==> src/rtl/match_controller.sv <==
// Cricket match sequencer: bowl pulses -> delivery strobes, ball/over counting, innings break, result.
// Optional AUTO_BOWL_EN adds a free-running auto-bowl pulse generator ORed with bowl_btn.
module match_controller #(
  parameter int OVERS          = 2,
  parameter int BALLS_PER_OVER = 6,
  parameter int MAX_WICKETS    = 10,
  parameter int AUTO_PERIOD    = 50_000_000
) (
  input  logic       clk_fpga,
  input  logic       reset,
  input  logic       bowl_btn,
  input  logic [3:0] lfsr_out,
  input  logic [7:0] runs,
  input  logic [3:0] wickets,
  output logic       delivery,
  output logic       teamSwitch,
  output logic       gameOver,
  output logic       innings,
  output logic [2:0] balls,
  output logic [3:0] overs,
  output logic [7:0] target,
  output logic [1:0] winner,
  output logic [2:0] state_dbg
);

  // Handshake: bowl requests are single-cycle pulses accepted only in BOWL_WAIT
  // (or BREAK, where they just resume play); a request in any other state is dropped.
  typedef enum logic [2:0] {
    BOWL_WAIT = 3'd0,
    DELIVER   = 3'd1,
    SETTLE    = 3'd2,
    EVAL      = 3'd3,
    BREAK     = 3'd4,
    DONE      = 3'd5
  } state_t;

  state_t     state;
  logic [3:0] outcome;
  logic       bowl_req;

`ifdef AUTO_BOWL_EN
  localparam int CW = (AUTO_PERIOD > 1) ? $clog2(AUTO_PERIOD) : 1;
  logic [CW-1:0] auto_cnt;
  logic          auto_pulse;

  always_ff @(posedge clk_fpga or posedge reset) begin
    if (reset) begin
      auto_cnt   <= '0;
      auto_pulse <= 1'b0;
    end else if (state != DONE) begin
      if (auto_cnt == CW'(AUTO_PERIOD - 1)) begin
        auto_cnt   <= '0;
        auto_pulse <= 1'b1;
      end else begin
        auto_cnt   <= auto_cnt + 1'b1;
        auto_pulse <= 1'b0;
      end
    end else begin
      auto_pulse <= 1'b0;
    end
  end

  assign bowl_req = bowl_btn | auto_pulse;
`else
  logic unused_auto_period;
  assign unused_auto_period = (AUTO_PERIOD < 0);
  assign bowl_req = bowl_btn;
`endif

  logic       legal;
  logic [3:0] balls_sum;
  logic       rollover;
  logic [2:0] balls_next;
  logic [3:0] overs_next;
  logic       innings_end;
  logic       chased;
  logic       tie;

  // Counters are evaluated one step ahead so the innings-end test sees the post-ball overs.
  always_comb begin
    legal       = (outcome != 4'd13) && (outcome != 4'd14);
    balls_sum   = {1'b0, balls} + {3'b000, legal};
    rollover    = (balls_sum == 4'(BALLS_PER_OVER));
    balls_next  = rollover ? 3'd0 : balls_sum[2:0];
    overs_next  = overs + {3'b000, rollover};
    innings_end = (wickets >= 4'(MAX_WICKETS)) || (overs_next == 4'(OVERS));
    chased      = innings && (runs >= target);
    tie         = (runs == target - 8'd1);
  end

  always_ff @(posedge clk_fpga or posedge reset) begin
    if (reset) begin
      state      <= BOWL_WAIT;
      outcome    <= 4'd0;
      delivery   <= 1'b0;
      teamSwitch <= 1'b0;
      gameOver   <= 1'b0;
      innings    <= 1'b0;
      balls      <= 3'd0;
      overs      <= 4'd0;
      target     <= 8'd0;
      winner     <= 2'b00;
    end else begin
      delivery <= 1'b0;
      case (state)
        BOWL_WAIT: begin
          if (bowl_req) begin
            state    <= DELIVER;
            delivery <= 1'b1;
          end
        end
        DELIVER: begin
          outcome <= lfsr_out;
          state   <= SETTLE;
        end
        SETTLE: state <= EVAL;
        EVAL: begin
          balls <= balls_next;
          overs <= overs_next;
          if (chased) begin
            winner   <= 2'b10;
            gameOver <= 1'b1;
            state    <= DONE;
          end else if (innings_end) begin
            if (!innings) begin
              target     <= runs + 8'd1;
              teamSwitch <= 1'b1;
              innings    <= 1'b1;
              state      <= BREAK;
            end else begin
              winner   <= tie ? 2'b11 : 2'b01;
              gameOver <= 1'b1;
              state    <= DONE;
            end
          end else begin
            state <= BOWL_WAIT;
          end
        end
        // First-innings figures stay visible through the break; cleared when play resumes.
        BREAK: begin
          if (bowl_req) begin
            balls <= 3'd0;
            overs <= 4'd0;
            state <= BOWL_WAIT;
          end
        end
        DONE:    state <= DONE;
        default: state <= BOWL_WAIT;
      endcase
    end
  end

  assign state_dbg = state;

endmodule
==> config.mk <==
export PLATFORM = asap7
export DESIGN_NAME = match_controller
export DESIGN_NICKNAME = d
export VERILOG_FILES = /design/src/rtl/match_controller.sv
export SDC_FILE = /design/constraint.sdc
export NUM_CORES = 1
export LEC_CHECK = 0
export BUFFER_PORTS_ARGS = -buffer_cell BUFx2_ASAP7_75t_R
export CORE_UTILIZATION = 50
export CORNER = BC
export DETAILED_ROUTE_END_ITERATION = 16
export PLACE_DENSITY_LB_ADDON = 0.05
export SKIP_CTS_REPAIR_TIMING = 1
export SLEW_MARGIN = 30
export SYNTH_ARGS = -nofsm -noshare
export SYNTH_HDL_FRONTEND = slang
export SYNTH_SLANG_ARGS = --single-unit
==> constraint.sdc <==
# times in ps, capacitances in fF
create_clock -name clk_fpga -period 430 [get_ports clk_fpga]
set_input_delay 21.5 -clock clk_fpga [delete_from_list [all_inputs] [get_ports clk_fpga]]
set_output_delay 21.5 -clock clk_fpga [all_outputs]
set_load 2 [all_outputs]
==> results.cfg, run 1 <==
[route]
num_vias = 2107
drt_first_pass_iters = 3
avgRoutedWirePerCell_um = 1.494
ant_nets = 0
drc = 0
drt_iter0_markers = 47
via_per_inst = 6.346
wl_um = 496

[setup_path]
required_ps = 457
end_kind = register
crit_type = reg2reg
worst_r2r_path_depth = 5
r2r_slack_ps = 183
crit_arrival_ps = 273
cp_max_fo = 17
start_kind = register

[layout]
syn2layout_area_growth_pct = 20.73
nets = 298
layout_common_cells = BUFx2 (49), INVx1 (28), DFFASRHQNx1 (28), TIEHIx1 (28), OA21x2 (22)
diodes = 0
fin_util_pct = 62.21
layout-drive-gt1-share_pct = 40.29
final_area_um2 = 33.80
final_common_cell = BUFx2

[hold_path]
whs_path_depth = 3
min_path_type = in2reg

[sta]
worst_pin_slew_ps = 171.9
skew_ps = 4.627
drv_slew = 0
layout_min_cycle_time_ps = 246.8
whs_ps = 2.175
relSlewSlack_pct = 46.28
post-route-period-util_pct = 57.39
setup_violations = 0
finalHoldViolations = 0
rsz0062_at_grt = no
clock.fmax_mhz = 4052
fin_tns_setup_ps = 0

[outcome]
status = finished, final reports clean

[yosys]
synth_compound_area_share_pct = 26.67
async_reset_ff_share_pct = 100.0
ys_seq_elements = 28
synth_warnings = 1
synth_xor_area_share_pct = 7.500
synth.avg_cell_area_um2 = 0.1352
yosys.area_share.adder_pct = 0.4688
synthSimpleGateAreaFrac_pct = 20.21
synth_comb_area_leader = compound AO/OA/AOI/OAI gates
ys_seq_area_share_pct = 37.92
synthFlopType = DFFASRHQNx1
synth_area_um2 = 27.99
synth.distinct_cells = 35
synth_cells = 207

[clock_network]
path_clk_slew_ps = 37
clockRootBuffer = BUFx2
insertion_delay_ps = 40
cts_tree = done
cts_sinks = 28
cts_buffers = 3
clockBufferDepth = 2
h-tree-depth = 1

[grt]
grt_max_degree = 29
track_usage_pct = 6.971
grt_overflow = 0
grt_pass1_vias = 1924
grt_pass1_wl_um = 815

[placement]
io_buffers = 41
gp_congestion = 0.5395
dp_hpwl_um = 373.3
placed_cell_area_um2 = 33.04

[die]
ioPinCount = 43
rows = 27
fp.dieW_um = 9.482
die_area_um2 = 89.91
die_h_um = 9.482
core_area_um2 = 54.33
initial_core_util_pct = 51.53

[power]
ir_worst_vdd_uv = 3199
leakage_uw = 0.01764
powerDensity_nw_per_um2 = 17550

[job]
drv_cap = 0
metrics by stage:
| stage | std cells | power, µW | setup slack, ps |
|---|---|---|---|
| after floorplan | 234 | 483.3 | 208.2 |
| after global placement | 323 | 543.3 | 189.0 |
| after global routing | 332 | 614.8 | 174.9 |
| final | 332 | 593.3 | 183.2 |
| after CTS | 327 | 593.3 | 183.5 |
| after detailed placement | 323 | 544.1 | 189.1 |
report_power, final:
group,internal [µW],leakage [µW],switching (µW)
Combinational,184,0.0141,155
Sequential,148,0.00323,54.4
Clock,20.1,0.000283,30.7
kinds of logic (layout without fill, tap and decap cells):
| group | after synthesis | in the layout |
|---|---|---|
| XOR/XNOR | 13 | 13 |
| adder cells (fa/ha/maj) | 1 | 1 |
| buffers and inverters | 35 | 79 |
| other | 1 | 28 |
| AND/OR/NAND/NOR | 61 | 61 |
| AO/OA/AOI/OAI | 68 | 68 |
| flip-flops | 28 | 28 |
sequential cells by signal (all words and copies together) (netlist names):
signal,cells
balls,3
delivery,1
gameOver,1
innings,1
outcome,4
overs,4
state_dbg,3
target,8
teamSwitch,1
winner,2
per-layer routing:
layer	wire length [µm]	vias up	part of all wire (%)	global-route usage, %
M6	0	0	0	0
M5	20	0	4.0	2.543
M4	38	25	7.7	2.297
M3	232	86	47	12.91
M2	204	1163	41	16.49
M1	-	833	-	-
M7	0	-	0	0
synth_stat cells, drive strengths merged (2+ instances only):
cell       instances  share of area [%]
AO21              19                5.9
XNOR2              8                4.6
BUF                6                2.5
AND2               9                2.8
AND3               8                2.6
AO221              5                2.6
OAI21              6                2.5
AO22               3                1.4
XOR2               5                2.9
OA21              22                8.0
OA22               2                1.0
AND4               5                1.8
NAND2             15                4.7
AND5               3                1.3
AOI21              3                1.3
OR4                3                1.1
OA211              4                1.7
DFFASRHQN         28                 38
OR3                6                1.9
OR2                9                2.8
INV               29                4.6
final cells by class:
| cell class | instances | area (µm²) |
|---|---|---|
| fill | 336 | 20.53 |
| multi-input combinational | 143 | 15.35 |
| sequential | 28 | 10.61 |
| timing repair buffer | 46 | 3.353 |
| tap | 54 | 1.575 |
| inverter | 29 | 1.283 |
| tie | 28 | 1.225 |
| clock buffer | 4 | 0.3937 |
critical path: stages (launching register included):
cell and delay, ps:
DFFASRHQNx1 63, INVx1 21, AND3x1 49, AND2x2 25
OA31x2 45, OA21x2 25
final timing paths:
check | to | start
worst max-delay path | target[1] | state_dbg[1]
worst min-delay path | target[0] | runs[0]
worst max register to register | target[1] | state_dbg[1]
worst min register to register | winner[0] | winner[0]
max in group asynchronous | target[6] | reset
min in group asynchronous | outcome[3] | reset
Power figures use the tool's default switching activity.
==> run 2: changes to the inputs <==
==> constraint.sdc (replaced) <==
# times in ps, capacitances in fF
create_clock -name clk_fpga -period 230 [get_ports clk_fpga]
set_input_delay 11.5 -clock clk_fpga [delete_from_list [all_inputs] [get_ports clk_fpga]]
set_output_delay 11.5 -clock clk_fpga [all_outputs]
set_load 2 [all_outputs]
==> run 2 against run 1 <==
Against the previous run: worst hold slack improved by 0.11 ps; sequential share of layout area shrank 1.3 points; combinational power up 100%; first-iteration DRC count rose by 26%; utilization increased by 2.8 points; die area is the same; non-clock buffer count up 18; total power is 93% higher; maximum frequency is 12% higher; global-route usage decreased by 0.094 points; clock power is 84% higher; count of clock-buffer cells in the layout stayed put; largest power group unchanged.
==> results.cfg, run 2 (same netlist as run 1, synthesis figures left out) <==
[clock_network]
h-tree-depth = 1
cts_buffers = 3
clockBufferDepth = 2
cts_tree = done
clockRootBuffer = BUFx2
path_clk_slew_ps = 35
cts_sinks = 28
insertion_delay_ps = 39

[setup_path]
crit_arrival_ps = 248
required_ps = 257
r2r-start = outcome[1]
start_kind = register
crit_type = reg2reg
r2r_slack_ps = 9
reg2reg_to = target[1]
end_kind = register
critPathLaunch = outcome[1]
worst_r2r_path_depth = 7
cp_max_fo = 11
worstSetupEndpoint = target[1]

[sta]
drv_slew = 0
layout_min_cycle_time_ps = 220.9
post-route-period-util_pct = 96.03
fin_tns_setup_ps = 0
rsz0062_at_grt = no
whs_ps = 2.288
finalHoldViolations = 0
setup_violations = 0
finalWorstSetupSlack_ps = 9.140
relSlewSlack_pct = 47.40
worst_pin_slew_ps = 168.3
clock.fmax_mhz = 4528
skew_ps = 4.159

[route]
wl_um = 502
drc = 0
num_vias = 2197
ant_nets = 0
drt_first_pass_iters = 3
drt_iter0_markers = 59
via_per_inst = 6.277
avgRoutedWirePerCell_um = 1.434

[layout]
layout_common_cells = BUFx2 (58), INVx1 (28), DFFASRHQNx1 (28), TIEHIx1 (28), OA21x2 (22)
top_register = target
top_regs = target x8, outcome x4, overs x4
fin_util_pct = 64.98
nets = 316
fill_cells = 318
seqCellArea_um2 = 10.61
layout-drive-gt1-share_pct = 43.92
final_area_um2 = 35.30
diodes = 0
largest_reg_flops = 8
final_common_cell = BUFx2
syn2layout_area_growth_pct = 26.09
multiInputGateArea_um2 = 15.35

[job]
drv_cap = 0

[placement]
dp_hpwl_um = 379.7
placed_cell_area_um2 = 33.65
io_buffers = 41
gp_congestion = 0.5385
pre_cts_slack_ps = 5.788

[die]
initial_core_util_pct = 51.53
rows = 27
core_area_um2 = 54.33
die_h_um = 9.482
fp.dieW_um = 9.482
ioPinCount = 43
die_area_um2 = 89.91

[grt]
track_usage_pct = 6.876
grt_overflow = 0
grt_pass1_vias = 1914
grt_max_degree = 29
grt_pass1_wl_um = 799

[outcome]
status = finished, final reports clean

[power]
ir_worst_vdd_uv = 6364
powerDensity_nw_per_um2 = 32420
leakage_uw = 0.01882

[hold_path]
min_path_type = in2reg
-- run 2: area by class of cell --
type / count / share of cell area [%]
timing repair buffer: 64 / 13.75
sequential: 28 / 30.07
multi-input combinational: 143 / 43.49
inverter: 29 / 3.635
tap: 54 / 4.461
clock buffer: 4 / 1.115
tie: 28 / 3.470
-- run 2: worst min-delay path by stage --
stage | startpoint | end | cells after the start
after detailed placement | lfsr_out[0] | outcome[0] | 2
after global routing | runs[3] | target[4] | 4
after CTS | lfsr_out[0] | outcome[0] | 2
final | runs[3] | target[4] | 4
after floorplan | bowl_btn | delivery | 1
after global placement | lfsr_out[3] | outcome[3] | 2
-- run 2: per-stage QoR --
| stage | instances | power [µW] |
|---|---|---|
| after floorplan | 234 | 903.6 |
| after global placement | 330 | 1049 |
| after detailed placement | 330 | 1051 |
| after CTS | 334 | 1142 |
| after global routing | 350 | 1186 |
| final | 350 | 1145 |
-- run 2: worst max-delay path: stages, from the launching register on --
cell and delay, ps:
DFFASRHQNx1 52, XNOR2x1 23, OR5x1 36, OA211x2 30, OA31x2 20, BUFx6f 17
NAND2x1 11, OA21x2 16
-- run 2: power by group --
group / leakage (µW) / switching [µW] / internal (µW)
clock network: 0.000283 / 55.7 / 37.7
logic: 0.0153 / 316 / 374
registers: 0.00323 / 83.9 / 277
total: 0.0188 / 455 / 689
-- run 2: metal layers --
metal | vias up | wire length, µm | track usage (%)
M7 | - | 0 | 0
M1 | 869 | - | -
M2 | 1199 | 204 | 16.03
M3 | 104 | 235 | 13.12
M6 | 0 | 0 | 0
M4 | 25 | 39 | 2.067
M5 | 0 | 22 | 2.495
==> run 3: changes to the inputs <==
--- a/config.mk
+++ b/config.mk
@@ -6,6 +6,7 @@
 export NUM_CORES = 1
 export LEC_CHECK = 0
 export BUFFER_PORTS_ARGS = -buffer_cell BUFx2_ASAP7_75t_R
+export CORE_MARGIN = 1.2
 export CORE_UTILIZATION = 50
 export CORNER = BC
 export DETAILED_ROUTE_END_ITERATION = 16
==> run 3 against run 2 <==
Against the previous run: worst setup slack worse by 3.8 ps; clock skew is 0.42 ps higher; clock power is 15% lower; first-iteration DRC count is 10% lower; combinational power is 3% higher; critical path type unchanged; critical endpoint is now target[5]; largest cell class unchanged; highest routed layer unchanged.
==> results.cfg, run 3 (same netlist as run 1, synthesis figures left out) <==
[outcome]
status = finished, final reports clean

[grt]
grt_max_degree = 29
grt_pass1_wl_um = 847
grt_pass1_vias = 1910
track_usage_pct = 6.449
grt_overflow = 0

[setup_path]
r2r-start = outcome[0]
critPathMaxStageDelay_ps = 53
path_cells = XNOR2x1 -> OR5x1 -> OA211x2 -> OA31x2 -> BUFx6f -> NAND2x1 -> OA21x2
cp_slowest_cell = DFFASRHQNx1
cp_max_fo = 7
reg2reg_to = target[5]
r2r_slack_ps = 5
required_ps = 257
crit_arrival_ps = 252
crit_type = reg2reg
end_kind = register
worst_r2r_path_depth = 7
start_kind = register

[clock_network]
h-tree-depth = 1
cts_sinks = 28
cts_tree = done
insertion_delay_ps = 40
clockBufferDepth = 2
cts_buffers = 3
clockRootBuffer = BUFx2
path_clk_slew_ps = 37

[route]
m3_length_um = 244
num_vias = 2191
drt_first_pass_iters = 4
wl_um = 525
dr_wl_m4_um = 37
avgRoutedWirePerCell_um = 1.483
dr.max_layer_used = M5
drt_iter0_markers = 53
m2Wirelength_um = 224
ant_nets = 0
drc = 0
via_per_inst = 6.189

[layout]
diodes = 0
syn2layout_area_growth_pct = 26.98
nets = 320
layout_common_cells = BUFx2 (58), INVx1 (28), DFFASRHQNx1 (28), TIEHIx1 (28), OA21x2 (22)
fin_util_pct = 65.91
top_register = target
final_area_um2 = 35.55
top_regs = target x8, outcome x4, overs x4
layoutNonFillerInstCount = 354
final_common_cell = BUFx2
layout-drive-gt1-share_pct = 44.67
largest_reg_flops = 8

[job]
drv_cap = 0

[sta]
drv_slew = 0
whs_ps = 0.8741
fin_tns_setup_ps = 0
finalHoldViolations = 0
post-route-period-util_pct = 97.69
layout_min_cycle_time_ps = 224.7
skew_ps = 4.577
setup_violations = 0
worst_pin_slew_ps = 171.9
relSlewSlack_pct = 46.27
clock.fmax_mhz = 4451

[placement]
io_buffers = 41
dp_cells = 332
dp_hpwl_um = 394.9
placed_cell_area_um2 = 33.83
gp_congestion = 0.5599

[die]
initial_core_util_pct = 51.91
ioPinCount = 43
die_h_um = 9.882
die_area_um2 = 97.65
fp.dieW_um = 9.882
rows = 27
core_area_um2 = 53.93

[hold_path]
holdPathEnd = target[2]
whs_path_depth = 4
min_path_type = in2reg
hp-start = runs[1]

[power]
ir_worst_vdd_uv = 5726
powerDensity_nw_per_um2 = 32150
leakage_uw = 0.01913
[run 3: cell type report]
type / instances / area [µm²]
tie: 28 / 1.225
clock inverter: 1 / 0.07290
clock buffer: 3 / 0.2187
tap: 54 / 1.575
fill: 350 / 18.39
inverter: 29 / 1.283
multi-input combinational: 143 / 15.35
timing repair buffer: 68 / 5.205
sequential: 28 / 10.61
[run 3: worst max-delay path, delay by kind of cell (launching register included)]
family	cells	cell delay [ps]
buffers and inverters	1	18
DFF	1	53
AOI/OAI and AO/OA	3	68
and+or+nand+nor	2	46
xor gates and xnor gates	1	23
[run 3: per-layer routing]
metal | vias to the layer above | track usage [%]
M1 | 877 | -
M2 | 1177 | 15.44
M3 | 113 | 11.91
M4 | 24 | 2.056
M5 | 0 | 2.136
M6 | 0 | 0
M7 | - | 0
[run 3: worst max path at each step]
| stage | from | end | cells past startpoint |
|---|---|---|---|
| after global placement | outcome[1] | target[5] | 6 |
| after floorplan | outcome[1] | target[2] | 8 |
| after CTS | outcome[1] | target[5] | 6 |
| final | outcome[0] | target[5] | 7 |
| after detailed placement | outcome[1] | target[5] | 6 |
| after global routing | outcome[1] | target[5] | 7 |
[run 3: stage by stage]
step | power, µW | setup WS (ps)
detailed placement | 1062 | 5.092
global placement | 1059 | 5.719
global route | 1191 | -1.832
CTS | 1142 | -1.734
floorplan | 903.6 | 8.197
finish | 1143 | 5.317
[run 3: power breakdown]
part           internal [µW]  switching [µW]
logic                    382             328
clock network           20.7            58.8
registers                277            76.7
total                    680             463
